**src/rtl/accel_seq_ctrl.sv**
```systemverilog
// rtl/accel_seq_ctrl.sv - register-file sequencer: writes five operands, waits LAT cycles, reads two result words.
// Optional ACCEL_CTRL_PERF_CNT_EN adds saturating response/stall counters.
module accel_seq_ctrl #(
    parameter int N            = 32,
    parameter int RF_ADDR_BITS = 3,
    parameter int LAT          = 8
) (
    input  logic                    i_clk,
    input  logic                    i_reset,
    input  logic                    i_cmd_valid,
    output logic                    o_cmd_ready,
    input  logic [N-1:0]            i_op_a,
    input  logic [N-1:0]            i_op_b,
    input  logic [N-1:0]            i_op_k,
    input  logic [N-1:0]            i_op_x,
    input  logic [N-1:0]            i_op_c,
    output logic                    o_rsp_valid,
    input  logic                    i_rsp_ready,
    output logic [2*N-1:0]          o_rsp_data,
    output logic [RF_ADDR_BITS-1:0] o_rf_addr,
    output logic [N-1:0]            o_rf_data,
    output logic                    o_rf_we,
    input  logic [N-1:0]            i_rf_data,
`ifdef ACCEL_CTRL_PERF_CNT_EN
    output logic [15:0]             o_perf_ops,
    output logic [15:0]             o_perf_stall,
`endif
    output logic                    o_busy
);

    typedef enum logic [2:0] {
        S_IDLE, S_WR, S_WAIT, S_RD_LO, S_RD_HI, S_CAP, S_RESP
    } state_e;

    localparam logic [7:0] WAIT_INIT = 8'(LAT - 1);

    state_e         state_q, state_d;
    logic [2:0]     wr_cnt_q, wr_cnt_d;
    logic [7:0]     wait_cnt_q, wait_cnt_d;
    logic [N-1:0]   a_q, b_q, k_q, x_q, c_q;
    logic [N-1:0]   res_lo_q, res_hi_q;
    logic           cmd_hs;

    assign cmd_hs = (state_q == S_IDLE) && i_cmd_valid;

    always_ff @(posedge i_clk or negedge i_reset) begin
        if (!i_reset) begin
            state_q    <= S_IDLE;
            wr_cnt_q   <= '0;
            wait_cnt_q <= '0;
            a_q        <= '0;
            b_q        <= '0;
            k_q        <= '0;
            x_q        <= '0;
            c_q        <= '0;
            res_lo_q   <= '0;
            res_hi_q   <= '0;
        end else begin
            state_q    <= state_d;
            wr_cnt_q   <= wr_cnt_d;
            wait_cnt_q <= wait_cnt_d;
            if (cmd_hs) begin
                a_q <= i_op_a;
                b_q <= i_op_b;
                k_q <= i_op_k;
                x_q <= i_op_x;
                c_q <= i_op_c;
            end
            // Register file returns data one cycle after the address, so each word lands a state later.
            if (state_q == S_RD_HI) res_lo_q <= i_rf_data;
            if (state_q == S_CAP)   res_hi_q <= i_rf_data;
        end
    end

    always_comb begin
        state_d    = state_q;
        wr_cnt_d   = wr_cnt_q;
        wait_cnt_d = wait_cnt_q;
        unique case (state_q)
            S_IDLE: begin
                if (i_cmd_valid) begin
                    state_d  = S_WR;
                    wr_cnt_d = '0;
                end
            end
            S_WR: begin
                if (wr_cnt_q == 3'd4) begin
                    state_d    = S_WAIT;
                    wr_cnt_d   = '0;
                    wait_cnt_d = WAIT_INIT;
                end else begin
                    wr_cnt_d = wr_cnt_q + 3'd1;
                end
            end
            S_WAIT: begin
                if (wait_cnt_q == 8'd0) state_d = S_RD_LO;
                else                    wait_cnt_d = wait_cnt_q - 8'd1;
            end
            S_RD_LO: state_d = S_RD_HI;
            S_RD_HI: state_d = S_CAP;
            S_CAP:   state_d = S_RESP;
            S_RESP:  if (i_rsp_ready) state_d = S_IDLE;
            default: state_d = S_IDLE;
        endcase
    end

    always_comb begin
        o_rf_addr = '0;
        o_rf_data = '0;
        o_rf_we   = 1'b0;
        unique case (state_q)
            S_WR: begin
                o_rf_we   = 1'b1;
                o_rf_addr = RF_ADDR_BITS'(wr_cnt_q);
                case (wr_cnt_q)
                    3'd0:    o_rf_data = a_q;
                    3'd1:    o_rf_data = b_q;
                    3'd2:    o_rf_data = k_q;
                    3'd3:    o_rf_data = x_q;
                    default: o_rf_data = c_q;
                endcase
            end
            S_WAIT, S_RD_LO: o_rf_addr = RF_ADDR_BITS'(5);
            S_RD_HI:         o_rf_addr = RF_ADDR_BITS'(6);
            default: ;
        endcase
    end

    assign o_cmd_ready = (state_q == S_IDLE);
    assign o_busy      = (state_q != S_IDLE);
    assign o_rsp_valid = (state_q == S_RESP);
    assign o_rsp_data  = {res_hi_q, res_lo_q};

`ifdef ACCEL_CTRL_PERF_CNT_EN
    logic [15:0] perf_ops_q, perf_stall_q;

    always_ff @(posedge i_clk or negedge i_reset) begin
        if (!i_reset) begin
            perf_ops_q   <= '0;
            perf_stall_q <= '0;
        end else if (state_q == S_RESP) begin
            if (i_rsp_ready) begin
                if (perf_ops_q != 16'hFFFF) perf_ops_q <= perf_ops_q + 16'd1;
            end else begin
                if (perf_stall_q != 16'hFFFF) perf_stall_q <= perf_stall_q + 16'd1;
            end
        end
    end

    assign o_perf_ops   = perf_ops_q;
    assign o_perf_stall = perf_stall_q;
`else
    // Counters are not built in this configuration.
`endif

endmodule

```
**config.mk**
```make
export PLATFORM = ihp-sg13g2
export DESIGN_NAME = accel_seq_ctrl
export DESIGN_NICKNAME = d
export VERILOG_FILES = /design/src/rtl/accel_seq_ctrl.sv
export SDC_FILE = /design/constraint.sdc
export NUM_CORES = 1
export LEC_CHECK = 0
export BUFFER_PORTS_ARGS = -buffer_cell sg13g2_buf_2
export CORE_MARGIN = 18
export CORE_UTILIZATION = 40
export DETAILED_ROUTE_END_ITERATION = 16
export SYNTH_ARGS = -nofsm -noshare
export SYNTH_HDL_FRONTEND = slang
export SYNTH_SLANG_ARGS = --single-unit
```
**constraint.sdc**
```tcl
create_clock -name i_clk -period 2.9 [get_ports i_clk]
set_input_delay 0.145 -clock i_clk [delete_from_list [all_inputs] [get_ports i_clk]]
set_output_delay 0.145 -clock i_clk [all_outputs]
set_load 0.05 [all_outputs]
```
== Yosys cells after proc, flatten, opt, wreduce, memory -nomap -nowiden ==
Cells that the tools add are included.

* Register bits: 238
* Logic and storage cells: 53

* Add/subtract/negate cells: 2
* Equal/unequal tests: 15
* Muxes and demuxes: 15
* Reduce and logical (&&, ||, !) cells: 11

{| class="wikitable"
|+ Operator list
! cell !! count
|-
| one-hot mux 32 bit (4 select lines) || 1
|-
| 2-to-1 mux 32 bit || 1
|-
| one-hot mux 3 bit (7 select lines) || 1
|-
| 2-to-1 mux 3 bit || 6
|-
| 2-to-1 mux 8 bit || 2
|-
| one-hot mux 8 bit (2 select lines) || 1
|-
| equality test 3 x 2 -> 1 bit (second input constant) || 4
|-
| equality test 3 bit (second input constant) || 4
|-
| one-hot mux 3 bit (3 select lines) || 1
|-
| zero test 8 bit || 1
|-
| != test 2 bit (second input constant) || 4
|-
| subtractor 8 x 1 -> 8 bit (second input constant) || 1
|-
| equality test 3 x 1 -> 1 bit (second input constant) || 2
|-
| zero test 3 bit || 2
|-
| one-hot mux 3 bit (2 select lines) || 1
|-
| AND reduction 4 bit || 1
|-
| nonzero test 2 bit || 2
|-
| adder 3 x 1 -> 3 bit (second input constant) || 1
|-
| AND reduction 3 bit || 1
|-
| nonzero test 3 bit || 1
|-
| != test 2 x 1 -> 1 bit (second input constant) || 1
|-
| AND reduction 2 bit || 1
|-
| OR reduction 2 bit || 1
|-
| logical AND 1 bit || 1
|-
| 2-to-1 mux 1 bit || 1
|}

== Depth between registers and ports, before layout ==
Gate-level depths: netlist of run 1.

* Word-level depth: 3
* Gate-level depth with buffers: 7
* Depth with buffers taken out: 5

== Least setup slack after synthesis of run 1 ==
No wires, ideal clock.

* Path type: register to register
* From: reg state_q[1]
* To: reg b_q[0]
* Arrival: 1.106 ns
* Required time: 2.782 ns
* Path slack: 1.676 ns
* Stages on the path, launching flop included: 8
* Path buffers: 4
* Period minus slack after synthesis: 1.224 ns
* Cell sequence: dfrbpq_1 -> buf_8 -> nor3_2 -> nand2_2 -> buf_8 -> buf_16 -> buf_16 -> mux2_1

* Word-level cells in the longest chain between the ends: 2

{| class="wikitable"
|+ RTL lines
! element !! RTL line !! source
|-
| from (decl) || 37 || <nowiki>state_e state_q, state_d;</nowiki>
|-
| from (signal assigned) || 59 || <nowiki>state_q <= state_d;</nowiki>
|-
| zero test 3 bit || -- ||
|-
| net o_cmd_ready || 11 || <nowiki>output logic o_cmd_ready,</nowiki>
|-
| logical AND 1 bit || 44 || <nowiki>assign cmd_hs = (state_q == S_IDLE) && i_cmd_valid;</nowiki>
|-
| to (signal assigned) || 64 || <nowiki>b_q <= i_op_b;</nowiki>
|-
| to (decl) || 40 || <nowiki>logic [N-1:0] a_q, b_q, k_q, x_q, c_q;</nowiki>
|}

The timed path passes the listed nets, and every way through them passes these cells.
A chain may end at the register's enable or synchronous reset.

== Worst setup path in the final report of run 1 ==
* From: reg state_q[2]
* To: out o_rf_data[2]

* Word-level cells in the longest chain between the ends: 2

{| class="wikitable"
|+ RTL lines
! element !! RTL line !! source
|-
| equality test 3 x 1 -> 1 bit || 111 || <nowiki>unique case (state_q)</nowiki>
|-
| 2-to-1 mux 32 bit || 111 ||
|-
| to (decl) || 21 || <nowiki>output logic [N-1:0] o_rf_data,</nowiki>
|}

Every way passes these cells.

==> tab_implementation.tex, run 1 <==
\begin{tabular}{lr}
\hline
Metric & Value \\
\hline
\multicolumn{2}{l}{\textbf{Clock network}} \\
H-tree levels & 3 \\
Clock network latency to the later pin of the worst-skew pair & around 290 ps \\
TritonCTS Sinks & 238 \\
CTS Root Cell & sg13g2\_buf\_8 \\
Count of hold buffers inserted by post-cts repair & 0 \\
Post-cts resize count & 0 \\
Buffers from clock root to sink, at most & 3 \\
Number of buffers added by the clock tree synthesis step & 39 \\
Post-CTS clock slew at the launch and capture registers of the worst setup and hold paths & roughly 30 ps \\
CTS tree & built \\
Setup bufs post-CTS & 0 \\
\multicolumn{2}{l}{\textbf{STA}} \\
Number of max-fanout violations in the final report & 0 \\
Setup Total Neg Slack & 0 ps \\
Unrepaired setup endpoints after global routing & no \\
Transition time at the pin with the least slew margin & between 400 and 500 ps \\
Min Tclk post-route & 2048 ps \\
Number of slew-limit violations in the final report & 0 \\
Peak clock frequency supported by timing & slightly below 0.5 GHz \\
Total count of hold-check failures in the final report & 0 \\
Count of endpoints failing setup in the final report & 0 \\
Maximum clock skew at final layout & around 11 ps \\
Tcrit/Tclk final & between 70\% and 80\% \\
Max-slew headroom at the worst pin & 82.20\% \\
\multicolumn{2}{l}{\textbf{Global routing}} \\
Total routing resource utilization after global routing & under 10\% \\
Total congestion overflow after global routing & 0 \\
Wire length of the first global-routing pass & 61760 microns \\
Antenna violations before repair & 0 \\
Largest net degree at the start of global routing & 9 \\
Vias in the first global route & a little over 8000 \\
\multicolumn{2}{l}{\textbf{Hold path}} \\
Hold Crit Start & i\_op\_a[30] \\
Hold-critical path endpoint & a\_q[30] \\
Hold Path Class & input pin to flop \\
Worst hold stages & 2 \\
\multicolumn{2}{l}{\textbf{Yosys}} \\
Proportion of synthesized chip area in sequential cells & approximately three fifths \\
Number of warning messages in the yosys log & 1 \\
Synth Net Count & 998 \\
List of most frequent post-synthesis cells & sg13g2\_mux2\_1, sg13g2\_dfrbpq\_1, sg13g2\_nand2\_1 \\
Post-synth design cell area & $\sim$20000 sq um \\
Most instantiated library cell after synthesis & sg13g2\_mux2\_1 \\
Post-synthesis sequential element count & 238 \\
Mean instance size in the synthesized netlist & 24.49 sq um \\
Most used flip-flop cell after synthesis & sg13g2\_dfrbpq\_1 \\
Gate count of the mapped netlist & 802 \\
Post-synthesis cell type with the largest combined area & sg13g2\_dfrbpq\_1 \\
Largest cells by area after synthesis & sg13g2\_dfrbpq\_1, sg13g2\_mux2\_1, sg13g2\_a221oi\_1 \\
Post-synth cell types & 34 \\
Top-area cell type share of the netlist area & between 50\% and 60\% \\
\multicolumn{2}{l}{\textbf{Floorplanning}} \\
Die H & between 200 and 300 microns \\
Width of the die & $\sim$260 microns \\
Core area & between 40000 and 50000 sq um \\
Tap Count & 0 \\
Top-level I/O count & 299 \\
Row Count & 58 \\
Die area & 66350 sq um \\
Effective utilization at floorplan & 40.48\% \\
\multicolumn{2}{l}{\textbf{Route}} \\
DR vias/cell & approximately 6.2 \\
Metal4 routed wirelength & between 500 and 600 microns \\
Overall via count from detail\_route & 7409 \\
Detailed-routing wirelength on Metal2 & 20060 microns \\
Metal3 Wirelength & between 20000 and 25000 microns \\
DR pass1 iterations & 4 \\
Number of design rule violations left after detail routing & 0 \\
Number of routed nets with antenna violations & 0 \\
Wire length reported by the detailed router & approximately 42000 microns \\
Number of DRC markers after the initial detailed-route iteration & $\sim$350 \\
Avg WL per Cell & $\sim$36 microns \\
\multicolumn{2}{l}{\textbf{Final layout}} \\
Core Util, Final & about half \\
Fraction of final layout cells with drive strength greater than 1 & 29.48\% \\
Number of standard cells in the final layout excluding fillers & about 1200 \\
Post-synthesis to final-layout area growth & 21.30\% \\
NumNets Final & $\sim$1400 \\
Storage element area & about 12000 sq um \\
Area of the multi-input gates & roughly 6800 sq um \\
FILL cells & 2642 \\
Antenna diode count & 0 \\
\multicolumn{2}{l}{\textbf{Critical path}} \\
Depth of the worst register-to-register path & 7 \\
Type of element launching the critical path & flop \\
Arrival time of data at the critical path endpoint & approximately 1900 ps \\
Setup CP Type & flop to output pin \\
Crit-path cells & buf\_1, inv\_1, nand2\_1, buf\_1, buf\_1, buf\_1, a21oi\_1, buf\_2 \\
Maximum single-stage delay on the critical path & roughly 280 ps \\
FF-to-FF Start & state\_q[2] \\
Worst setup slack for register-to-register paths & between 1000 and 1500 ps \\
Critical Path Fanout Max & 8 \\
CP max stage cell & sg13g2\_nand2\_1 \\
Worst EP required & 2760 ps \\
Crit-path most repeated cell & sg13g2\_buf\_1 \\
End of the worst register-to-register path & x\_q[14] \\
Worst setup EP type & output pin \\
\multicolumn{2}{l}{\textbf{Place}} \\
Total instance count after detailed placement & about 1200 \\
RePlAce Congestion & between 0.5 and 0.6 \\
Quantity of I/O buffers inserted on ports & approximately 300 \\
Half-perimeter wire length of the detailed placement result & about 34000 microns \\
\multicolumn{2}{l}{\textbf{Power}} \\
Power per standard cell area & 620.2 nW/um\^{}2 \\
VDD IR max & $\sim$8.6 mV \\
Static Leak & between 1500 and 2000 nW \\
Total power after layout & approximately 15 mW \\
\multicolumn{2}{l}{\textbf{Job}} \\
Maxcap violations & 0 \\
\multicolumn{2}{l}{\textbf{Outcome}} \\
Result of the run & finished clean \\
\hline
\end{tabular}
-- worst max path at each step --
| stage | depth (start not counted) | slack [ps] | endpoint | start |
|---|---|---|---|---|
| 3_3_place_gp | 8 | 1230 | o_rf_data[6] | state_q[2] |
| 6_report | 8 | 850 | o_rf_data[2] | state_q[2] |
| 4_1_cts | 8 | 810 | o_rf_data[2] | state_q[2] |
| 2_1_floorplan | 7 | 1680 | b_q[0] | state_q[1] |
| 5_1_grt | 8 | 670 | o_rf_data[30] | state_q[2] |
| 3_5_place_dp | 8 | 1140 | o_rf_data[2] | state_q[2] |
-- through the flow --
| step | instance area, sq um | setup WS, ps | hold slack [ps] |
|---|---|---|---|
| 3_3_place_gp | 22150 | 1227 | 281.9 |
| 2_1_floorplan | 19640 | 1676 | 242.0 |
| 3_5_place_dp | 22150 | 1143 | 297.5 |
| 5_1_grt | 23820 | 668.7 | 5.009 |
| 6_report | 23820 | 852.0 | 43.91 |
| 4_1_cts | 23820 | 810.2 | 15.12 |
-- area by class of cell --
cell class                      instances  area share, %
Clock buffer                           41          6.984
Inverter                               40         0.9216
Sequential cell                       238          48.94
Timing Repair Buffer                  410          14.77
Clock inverter                          1        0.03046
Multi-Input combinational cell        464          28.35
-- flip-flops by register name, indices dropped and copies added, names as in the netlist --
| register | flops |
|---|---|
| x_q | 32 |
| res_hi_q | 32 |
| wr_cnt_q | 3 |
| b_q | 32 |
| c_q | 32 |
| a_q | 32 |
| k_q | 32 |
| res_lo_q | 32 |
| wait_cnt_q | 8 |
| state_q | 3 |
-- power by group --
group / total, mW / internal [mW] / switching [mW]
Combinational: 4.72 / 2.09 / 2.63
Sequential: 7.26 / 6.68 / 0.581
Clock: 2.79 / 1.83 / 0.961
-- critical path: cells and delay by family (launching register included) --
kind / cells / cell delay, ps
buffers and inverters: 6 / 1010
AND/OR/NAND/NOR: 1 / 280
flip-flops: 1 / 230
AO/OA/AOI/OAI: 1 / 100
-- kinds of logic (layout without fill, tap and decap cells) --
family	count (synthesis)	in the layout	synth area share, %
muxes	258	258	23.84
DFF	238	238	59.37
and+or+nand+nor	117	117	5.405
buffers and inverters	100	492	6.236
AOI/OAI and AO/OA	88	88	5.081
xor gates and xnor gates	1	1	0.07391
-- per-layer routing --
| metal | part of all wire [%] | vias to the layer above | track usage (%) |
|---|---|---|---|
| Metal2 | 47 | 3503 | 17.63 |
| Metal3 | 51 | 76 | 15.01 |
| Metal1 | - | 3828 | - |
| Metal5 | 0.0024 | - | 0 |
| Metal4 | 1.4 | 2 | 0.1828 |
-- cells in the final DEF, fill, tap and decap left out, drive strengths merged --
master,instances
inv,41
nand3,5
nand3b,3
a21o,4
or2,2
buf,451
nand2,44
nor2b,3
a22oi,3
and2,1
xor2,1
nor3,37
nand4,2
and3,2
nor4,3
dfrbpq,238
mux2,258
nand2b,3
a21oi,36
o21ai,12
or3,2
nor2,10
a221oi,33
Note: power is estimated with default switching activity, not from simulation.
==> inputs of run 2 (changes only) <==
PLACE_DENSITY = 0.66   (was default)
clock period = 1.7 ns   (was 2.9 ns; I/O delays follow)
==> run 2 against run 1 <==
Compared with the run above:
- sequential share of layout area decreased by 6.1 points
- total power increased by 74%
- largest power group unchanged
- clock skew down 5.3 ps
- critical endpoint is now o_rf_data[22]
- critical path depth down 2
- final cell count grew 18%
- sequential power rose by 71%
- largest cell class unchanged
- sequential cell count did not move
==> tab_implementation.tex, run 2 (synthesis results as in run 1) <==
\begin{tabular}{lr}
\hline
Metric & Value \\
\hline
\multicolumn{2}{l}{\textbf{Global routing}} \\
Antenna violations before repair & 0 (unchanged) \\
Largest net degree at the start of global routing & 9 (unchanged) \\
Vias in the first global route & 9197 (was 8303) \\
Wire length of the first global-routing pass & 69910 microns (was 61760 microns) \\
Total congestion overflow after global routing & 0 (unchanged) \\
Total routing resource utilization after global routing & 9.221\% (was 8.156\%) \\
\multicolumn{2}{l}{\textbf{Route}} \\
Number of design rule violations left after detail routing & 0 (unchanged) \\
Number of DRC markers after the initial detailed-route iteration & 454 (was 351) \\
Avg WL per Cell & 33.54 microns (was 35.58 microns) \\
Number of routed nets with antenna violations & 0 (unchanged) \\
Wire length reported by the detailed router & 47320 microns (was 42480 microns) \\
DR pass1 iterations & 5 (was 4) \\
DR vias/cell & 5.938 (was 6.205) \\
Overall via count from detail\_route & 8378 (was 7409) \\
\multicolumn{2}{l}{\textbf{Power}} \\
Static Leak & 1601 nW (was 1731 nW) \\
Power per standard cell area & 945.1 nW/um\^{}2 (was 620.2 nW/um\^{}2) \\
Total power after layout & 25.74 mW (was 14.78 mW) \\
VDD IR max & 8.608 mV (was 8.605 mV) \\
\multicolumn{2}{l}{\textbf{STA}} \\
Max-slew headroom at the worst pin & 85.31\% (was 82.20\%) \\
Peak clock frequency supported by timing & around 0.63 GHz \\
Final setup margin & 101.4 ps (was 852.0 ps) \\
Maximum clock skew at final layout & 5.789 ps (was 11.09 ps) \\
Total count of hold-check failures in the final report & 0 (unchanged) \\
Min Tclk post-route & between 1500 and 2000 ps \\
Tcrit/Tclk final & 94.03\% \\
Number of slew-limit violations in the final report & 0 (unchanged) \\
Unrepaired setup endpoints after global routing & yes (was no) \\
Number of max-fanout violations in the final report & 0 (unchanged) \\
Count of endpoints failing setup in the final report & 0 (unchanged) \\
Minimum hold slack & 45.27 ps (was 43.91 ps) \\
Transition time at the pin with the least slew margin & 368.4 ps (was 446.2 ps) \\
\multicolumn{2}{l}{\textbf{Place}} \\
Instance area at placement & 22390 sq um (was 22150 sq um) \\
RePlAce Congestion & 0.5707 (was 0.5590) \\
Quantity of I/O buffers inserted on ports & 298 (unchanged) \\
Setup WS pre-CTS & 287.8 ps (was 1143 ps) \\
Half-perimeter wire length of the detailed placement result & 34360 microns (was 34120 microns) \\
\multicolumn{2}{l}{\textbf{Critical path}} \\
FF-to-FF Start & state\_q[0] (was state\_q[2]) \\
Setup CP Type & flop to output pin (unchanged) \\
Worst EP required & 1620 ps (was 2760 ps) \\
Number of buffers and inverters on the critical path & 3 (was 6) \\
Critical Path Fanout Max & 8 (unchanged) \\
Type of element launching the critical path & flop (unchanged) \\
Worst setup EP type & output pin (unchanged) \\
End of the worst register-to-register path & b\_q[20] (was x\_q[14]) \\
Crit-path cells & buf\_4, buf\_2, mux2\_1, a221oi\_1, a21oi\_1, buf\_2 (was buf\_1, inv\_1, nand2\_1, buf\_1, buf\_1, buf\_1, a21oi\_1, buf\_2) \\
CP max stage cell & sg13g2\_dfrbpq\_1 (was sg13g2\_nand2\_1) \\
Stages on the worst setup path & 6 (was 8) \\
Depth of the worst register-to-register path & 5 (was 7) \\
Worst path top cell family by delay & buffers and inverters (unchanged) \\
Arrival time of data at the critical path endpoint & 1510 ps (was 1900 ps) \\
Maximum single-stage delay on the critical path & 220 ps (was 280 ps) \\
Crit-path most repeated cell & sg13g2\_buf\_2 (was sg13g2\_buf\_1) \\
Worst setup slack for register-to-register paths & 300 ps (was 1200 ps) \\
\multicolumn{2}{l}{\textbf{Final layout}} \\
Post-synthesis to final-layout area growth & 38.68\% (was 21.30\%) \\
Antenna diode count & 0 (unchanged) \\
Fraction of final layout cells with drive strength greater than 1 & 27.07\% (was 29.48\%) \\
Core Util, Final & 56.14\% (was 49.11\%) \\
FILL cells & 2368 (was 2642) \\
NumNets Final & 1606 (was 1389) \\
Highest-count cells in the layout ignoring fill and taps & sg13g2\_buf\_2, sg13g2\_mux2\_1, sg13g2\_dfrbpq\_1 (unchanged) \\
Post-route design area & 27240 sq um (was 23820 sq um) \\
Leading cell type in the layout, fill and taps excluded & sg13g2\_buf\_2 (unchanged) \\
\multicolumn{2}{l}{\textbf{Job}} \\
Maxcap violations & 0 (unchanged) \\
\multicolumn{2}{l}{\textbf{Floorplanning}} \\
Effective utilization at floorplan & 40.48\% (unchanged) \\
Die H & 257.6 microns (unchanged) \\
Top-level I/O count & 299 (unchanged) \\
Row Count & 58 (unchanged) \\
Core area & 48510 sq um (unchanged) \\
Tap Count & 0 (unchanged) \\
Width of the die & 257.6 microns (unchanged) \\
Die area & 66350 sq um (unchanged) \\
\multicolumn{2}{l}{\textbf{Clock network}} \\
TritonCTS Sinks & 238 (unchanged) \\
CTS Root Cell & sg13g2\_buf\_8 (unchanged) \\
H-tree levels & 3 (unchanged) \\
Post-CTS clock slew at the launch and capture registers of the worst setup and hold paths & 20 ps (was 30 ps) \\
CTS tree & built (unchanged) \\
Buffers from clock root to sink, at most & 3 (unchanged) \\
Clock network latency to the later pin of the worst-skew pair & 290 ps (about the same) \\
Number of buffers added by the clock tree synthesis step & 39 (unchanged) \\
Setup bufs post-CTS & 0 (unchanged) \\
\multicolumn{2}{l}{\textbf{Hold path}} \\
Hold Path Class & input pin to flop (unchanged) \\
Worst hold stages & 4 (was 2) \\
Hold Crit Start & i\_rsp\_ready (was i\_op\_a[30]) \\
Hold-critical path endpoint & state\_q[2] (was a\_q[30]) \\
\multicolumn{2}{l}{\textbf{Outcome}} \\
Result of the run & finished clean (unchanged) \\
\hline
\end{tabular}
[run 2: what timing repair did]
item | in CTS | in global routing
gates cloned | 0 | 0
resized for setup | 2 | 12
endpoints found under the hold margin | 221 | 1
endpoints found under the setup margin | 2 | 26
pin swaps | 0 | 1
hold buffers | 191 | 1
[run 2: final cells by class]
type                    instances  area, sq um  share of cell area, %
flip-flops and latches        238        11660                  42.82
clock inverters                 1        7.258                0.02665
multi-input cells             464         6764                  24.84
clock buffers                  41         1664                  6.109
repair buffers                627         6920                  25.41
inverters                      40        219.5                 0.8061
[run 2: through the flow]
| stage | cells | setup TNS, ps |
|---|---|---|
| 6_report | 1411 | 0 |
| 4_1_cts | 1410 | 0 |
| 3_5_place_dp | 1177 | 0 |
| 3_3_place_gp | 1177 | 0 |
| 5_1_grt | 1411 | -1.074 |
| 2_1_floorplan | 802 | 0 |
[run 2: how the worst max path moves through the flow]
stage,startpoint,to,slack [ps]
global route,wr_cnt_q[0],o_rf_data[22],-1
CTS,wr_cnt_q[0],o_rf_data[29],20
global placement,state_q[2],k_q[20],270
floorplan,state_q[1],b_q[0],480
detailed placement,state_q[2],b_q[20],290
finish,wr_cnt_q[0],o_rf_data[22],100
[run 2: report_power, final]
part           internal (mW)  switching [mW]
logic                   3.91            4.63
clock network           3.12            1.63
registers               11.4            1.04
[run 2: routing by layer]
layer | GRT usage [%] | vias up | share of wire [%] | wire, microns
Metal1 | - | 4286 | - | -
Metal2 | 22.11 | 3939 | 51 | 24020
Metal3 | 15.33 | 153 | 47 | 22220
Metal4 | 0.09795 | 0 | 2.3 | 1078
Metal5 | 0 | - | 0 | 0
[run 2: worst min-delay path, cell delays in order]
cell	delay, ps
sg13g2_buf_2	60
sg13g2_o21ai_1	60
sg13g2_nand2_1	40
sg13g2_o21ai_1	50
==> inputs of run 3 (changes only) <==
ABC_AREA = 1   (was default)
PLACE_DENSITY = 0.67   (was 0.66)
==> run 3 against run 2 <==
Compared with the run above:
- sequential cell count stayed put
- count of clock-buffer cells in the layout is the same
- clock skew is 0.52 ps higher
- final cell count increased by 5.1%
- fmax rose by 1.1%
- worst setup slack improved by 18 ps
- sequential power hardly changed
==> tab_implementation.tex, run 3 <==
\begin{tabular}{lr}
\hline
Metric & Value \\
\hline
\multicolumn{2}{l}{\textbf{Critical path}} \\
Setup CP Type & flop to output pin (unchanged) \\
Crit-path most repeated cell & sg13g2\_buf\_2 (unchanged) \\
Arrival time of data at the critical path endpoint & 1500 ps (was 1510 ps) \\
Worst setup EP type & output pin (unchanged) \\
CP max stage cell & sg13g2\_dfrbpq\_1 (unchanged) \\
Critical Path Fanout Max & 8 (unchanged) \\
Crit-path cells & nand2\_1, nor2\_2, buf\_4, buf\_2, a221oi\_1, a21oi\_1, buf\_2 (was buf\_4, buf\_2, mux2\_1, a221oi\_1, a21oi\_1, buf\_2) \\
Maximum single-stage delay on the critical path & 220 ps (about the same) \\
Worst EP required & 1620 ps (about the same) \\
Type of element launching the critical path & flop (unchanged) \\
\multicolumn{2}{l}{\textbf{Outcome}} \\
Result of the run & finished clean (unchanged) \\
\multicolumn{2}{l}{\textbf{Final layout}} \\
Fraction of final layout cells with drive strength greater than 1 & 25.76\% (was 27.07\%) \\
NumNets Final & 1678 (was 1606) \\
Post-synthesis to final-layout area growth & 44.25\% (was 38.68\%) \\
Leading cell type in the layout, fill and taps excluded & sg13g2\_buf\_2 (unchanged) \\
Highest-count cells in the layout ignoring fill and taps & sg13g2\_buf\_2, sg13g2\_dfrbpq\_1, sg13g2\_dlygate4sd3\_1 (was sg13g2\_buf\_2, sg13g2\_mux2\_1, sg13g2\_dfrbpq\_1) \\
Antenna diode count & 0 (unchanged) \\
Area of the multi-input gates & 6009 sq um (was 6764 sq um) \\
FILL cells & 2159 (was 2368) \\
Storage element area & 11660 sq um (about the same) \\
Post-route design area & 26700 sq um (was 27240 sq um) \\
Core Util, Final & 58.80\% (was 56.14\%) \\
\multicolumn{2}{l}{\textbf{Power}} \\
Combinational share of power & 32.2\% (was 33.2\%) \\
Internal portion of total power & 17.90 mW (was 18.44 mW) \\
VDD IR max & 23.80 mV (was 8.608 mV) \\
Clock network power share & 18.7\% (was 18.5\%) \\
Portion of total power attributed to sequential cells & 49.1\% (was 48.3\%) \\
Static Leak & 1433 nW (was 1601 nW) \\
Switching share of power & 29.35\% (was 28.36\%) \\
Power per standard cell area & 949.0 nW/um\^{}2 (was 945.1 nW/um\^{}2) \\
Switching power total & 7.438 mW (was 7.301 mW) \\
\multicolumn{2}{l}{\textbf{Floorplanning}} \\
Core area & 45420 sq um (was 48510 sq um) \\
Top-level I/O count & 299 (unchanged) \\
Width of the die & 251.1 microns (was 257.6 microns) \\
Row Count & 56 (was 58) \\
Die H & 251.1 microns (was 257.6 microns) \\
Die area & 63070 sq um (was 66350 sq um) \\
Tap Count & 0 (unchanged) \\
Effective utilization at floorplan & 40.76\% (was 40.48\%) \\
\multicolumn{2}{l}{\textbf{STA}} \\
Min Tclk post-route & 1581 ps (was 1599 ps) \\
Tcrit/Tclk final & 92.98\% (was 94.03\%) \\
Total count of hold-check failures in the final report & 0 (unchanged) \\
Number of max-fanout violations in the final report & 0 (unchanged) \\
Count of endpoints failing setup in the final report & 0 (unchanged) \\
Final setup margin & 119.3 ps (was 101.4 ps) \\
Max-slew headroom at the worst pin & 89.61\% (was 85.31\%) \\
Unrepaired setup endpoints after global routing & no (was yes) \\
Setup Total Neg Slack & 0 ps (unchanged) \\
Transition time at the pin with the least slew margin & 260.5 ps (was 368.4 ps) \\
Minimum hold slack & 22.52 ps (was 45.27 ps) \\
Number of slew-limit violations in the final report & 0 (unchanged) \\
Peak clock frequency supported by timing & 0.6326 GHz (was 0.6256 GHz) \\
Maximum clock skew at final layout & 6.312 ps (was 5.789 ps) \\
\multicolumn{2}{l}{\textbf{Global routing}} \\
Largest net degree at the start of global routing & 9 (unchanged) \\
Vias in the first global route & 9246 (was 9197) \\
Antenna violations before repair & 0 (unchanged) \\
Wire length of the first global-routing pass & 71740 microns (was 69910 microns) \\
Total routing resource utilization after global routing & 10.12\% (was 9.221\%) \\
Total congestion overflow after global routing & 0 (unchanged) \\
\multicolumn{2}{l}{\textbf{Route}} \\
Overall via count from detail\_route & 8856 (was 8378) \\
Avg WL per Cell & 33.24 microns (was 33.54 microns) \\
Number of routed nets with antenna violations & 0 (unchanged) \\
Number of design rule violations left after detail routing & 0 (unchanged) \\
DR pass1 iterations & 5 (unchanged) \\
Wire length reported by the detailed router & 49300 microns (was 47320 microns) \\
DR vias/cell & 5.972 (was 5.938) \\
Number of DRC markers after the initial detailed-route iteration & 688 (was 454) \\
\multicolumn{2}{l}{\textbf{Yosys}} \\
Post-synth design cell area & 18510 sq um (was 19640 sq um) \\
XOR/XNOR share of the synthesized area & 0.1568\% (was 0.07391\%) \\
Post-synth cell types & 25 (was 34) \\
Number of warning messages in the yosys log & 1 (unchanged) \\
List of most frequent post-synthesis cells & sg13g2\_dfrbpq\_1, sg13g2\_mux2\_1, sg13g2\_nand2\_1 (was sg13g2\_mux2\_1, sg13g2\_dfrbpq\_1, sg13g2\_nand2\_1) \\
Compound-gate portion of the synthesized area & 10.49\% (was 5.081\%) \\
Mean instance size in the synthesized netlist & 21.43 sq um (was 24.49 sq um) \\
Combinational family with the most area after synthesis & multiplexers (unchanged) \\
Gate count of the mapped netlist & 864 (was 802) \\
Post-synthesis mux area share & 14.60\% (was 23.84\%) \\
Post-synthesis cell type with the largest combined area & sg13g2\_dfrbpq\_1 (unchanged) \\
Top-area cell type share of the netlist area & 62.99\% (was 59.37\%) \\
Most used flip-flop cell after synthesis & sg13g2\_dfrbpq\_1 (unchanged) \\
Proportion of synthesized chip area in sequential cells & 62.99\% (was 59.37\%) \\
Synth Net Count & 1060 (was 998) \\
Largest cells by area after synthesis & sg13g2\_dfrbpq\_1, sg13g2\_mux2\_1, sg13g2\_nand2\_1 (was sg13g2\_dfrbpq\_1, sg13g2\_mux2\_1, sg13g2\_a221oi\_1) \\
Most instantiated library cell after synthesis & sg13g2\_dfrbpq\_1 (was sg13g2\_mux2\_1) \\
Simple-gate area share of the yosys netlist & 7.185\% (was 5.405\%) \\
Post-synthesis sequential element count & 238 (unchanged) \\
\multicolumn{2}{l}{\textbf{Clock network}} \\
Post-CTS clock slew at the launch and capture registers of the worst setup and hold paths & 30 ps (was 20 ps) \\
CTS tree & built (unchanged) \\
TritonCTS Sinks & 238 (unchanged) \\
Buffers from clock root to sink, at most & 3 (unchanged) \\
Number of buffers added by the clock tree synthesis step & 39 (unchanged) \\
Clock network latency to the later pin of the worst-skew pair & 290 ps (about the same) \\
H-tree levels & 3 (unchanged) \\
Setup bufs post-CTS & 0 (unchanged) \\
CTS Root Cell & sg13g2\_buf\_8 (unchanged) \\
\multicolumn{2}{l}{\textbf{Place}} \\
Setup WS pre-CTS & 266.6 ps (was 287.8 ps) \\
Instance area at placement & 21910 sq um (was 22390 sq um) \\
RePlAce Congestion & 0.5937 (was 0.5707) \\
Half-perimeter wire length of the detailed placement result & 35000 microns (was 34360 microns) \\
Quantity of I/O buffers inserted on ports & 298 (unchanged) \\
\multicolumn{2}{l}{\textbf{Hold path}} \\
Hold Path Class & input pin to flop (unchanged) \\
\multicolumn{2}{l}{\textbf{Job}} \\
Maxcap violations & 0 (unchanged) \\
\hline
\end{tabular}
-- run 3: changes by cell type in the layout (fill, tap and decap cells not counted), sizes merged, moves of 20 or more --
cell,before,now
a22oi,3,32
inv,41,64
mux2,258,149
nand2,44,109
nor2b,3,23
nor3,37,5
o21ai,12,85
-- run 3: logic make-up after synthesis --
group	count (synthesis)
AO/OA/AOI/OAI	188
multiplexers	149
flip-flops	238
XOR/XNOR	2
AND/OR/NAND/NOR	169
buffers and inverters	118
-- run 3: worst max-delay path, delay by kind of cell, from the launching register on --
| kind | cells | cell delay, ps |
|---|---|---|
| buffers and inverters | 3 | 490 |
| and+or+nand+nor | 2 | 220 |
| AOI/OAI and AO/OA | 2 | 260 |
| DFF | 1 | 220 |
-- run 3: final timing paths --
path / from / endpoint / slack (ps) / depth (start not counted)
setup reg to reg: state_q[0] / c_q[9] / 240 / 8
hold / removal: i_rf_data[18] / res_hi_q[18] / 20 / 3
min in group asynchronous: i_reset / res_lo_q[8] / 80 / 1
setup / recovery: wr_cnt_q[0] / o_rf_data[11] / 120 / 7
hold reg to reg: wait_cnt_q[7] / wait_cnt_q[7] / 280 / 2
max in group asynchronous: i_reset / k_q[29] / 1000 / 4
-- run 3: through the flow --
stage                     total power [mW]  instances
final                                25.34       1483
after global routing                 26.39       1483
after CTS                            25.23       1482
after detailed placement             20.18       1253
after global placement               20.07       1252
after floorplan                      17.57        864
-- run 3: area by class of cell --
class                   instances  area share, %
clock buffers                  41          6.230
repair buffers                632          26.27
inverters                      63          1.305
clock inverters                 1        0.02718
flip-flops and latches        238          43.66
multi-input cells             508          22.50
-- run 3: per-layer routing --
metal	part of all wire [%]	wire length [microns]	track usage, %	vias to the layer above
Metal4	2.6	1297	0.09675	4
Metal2	49	24340	24.08	4185
Metal3	48	23610	17.00	218
Metal5	0.097	48	0	-
Metal1	-	-	-	4449
-- run 3: power groups by stage --
stage	combinational, mW	sequential, mW	clock, mW
2_1_floorplan	4.28	13.3	0
3_3_place_gp	7.62	12.4	0
3_5_place_dp	7.72	12.5	0
4_1_cts	8.02	12.4	4.78
5_1_grt	8.76	12.6	4.99
6_report	8.16	12.4	4.75
-- run 3: what timing repair did --
action,CTS,global route
hold buffers,187,1
pin swaps,0,0
endpoints found under the setup margin,3,26
hold endpoints to repair,208,1
resized for setup,1,15
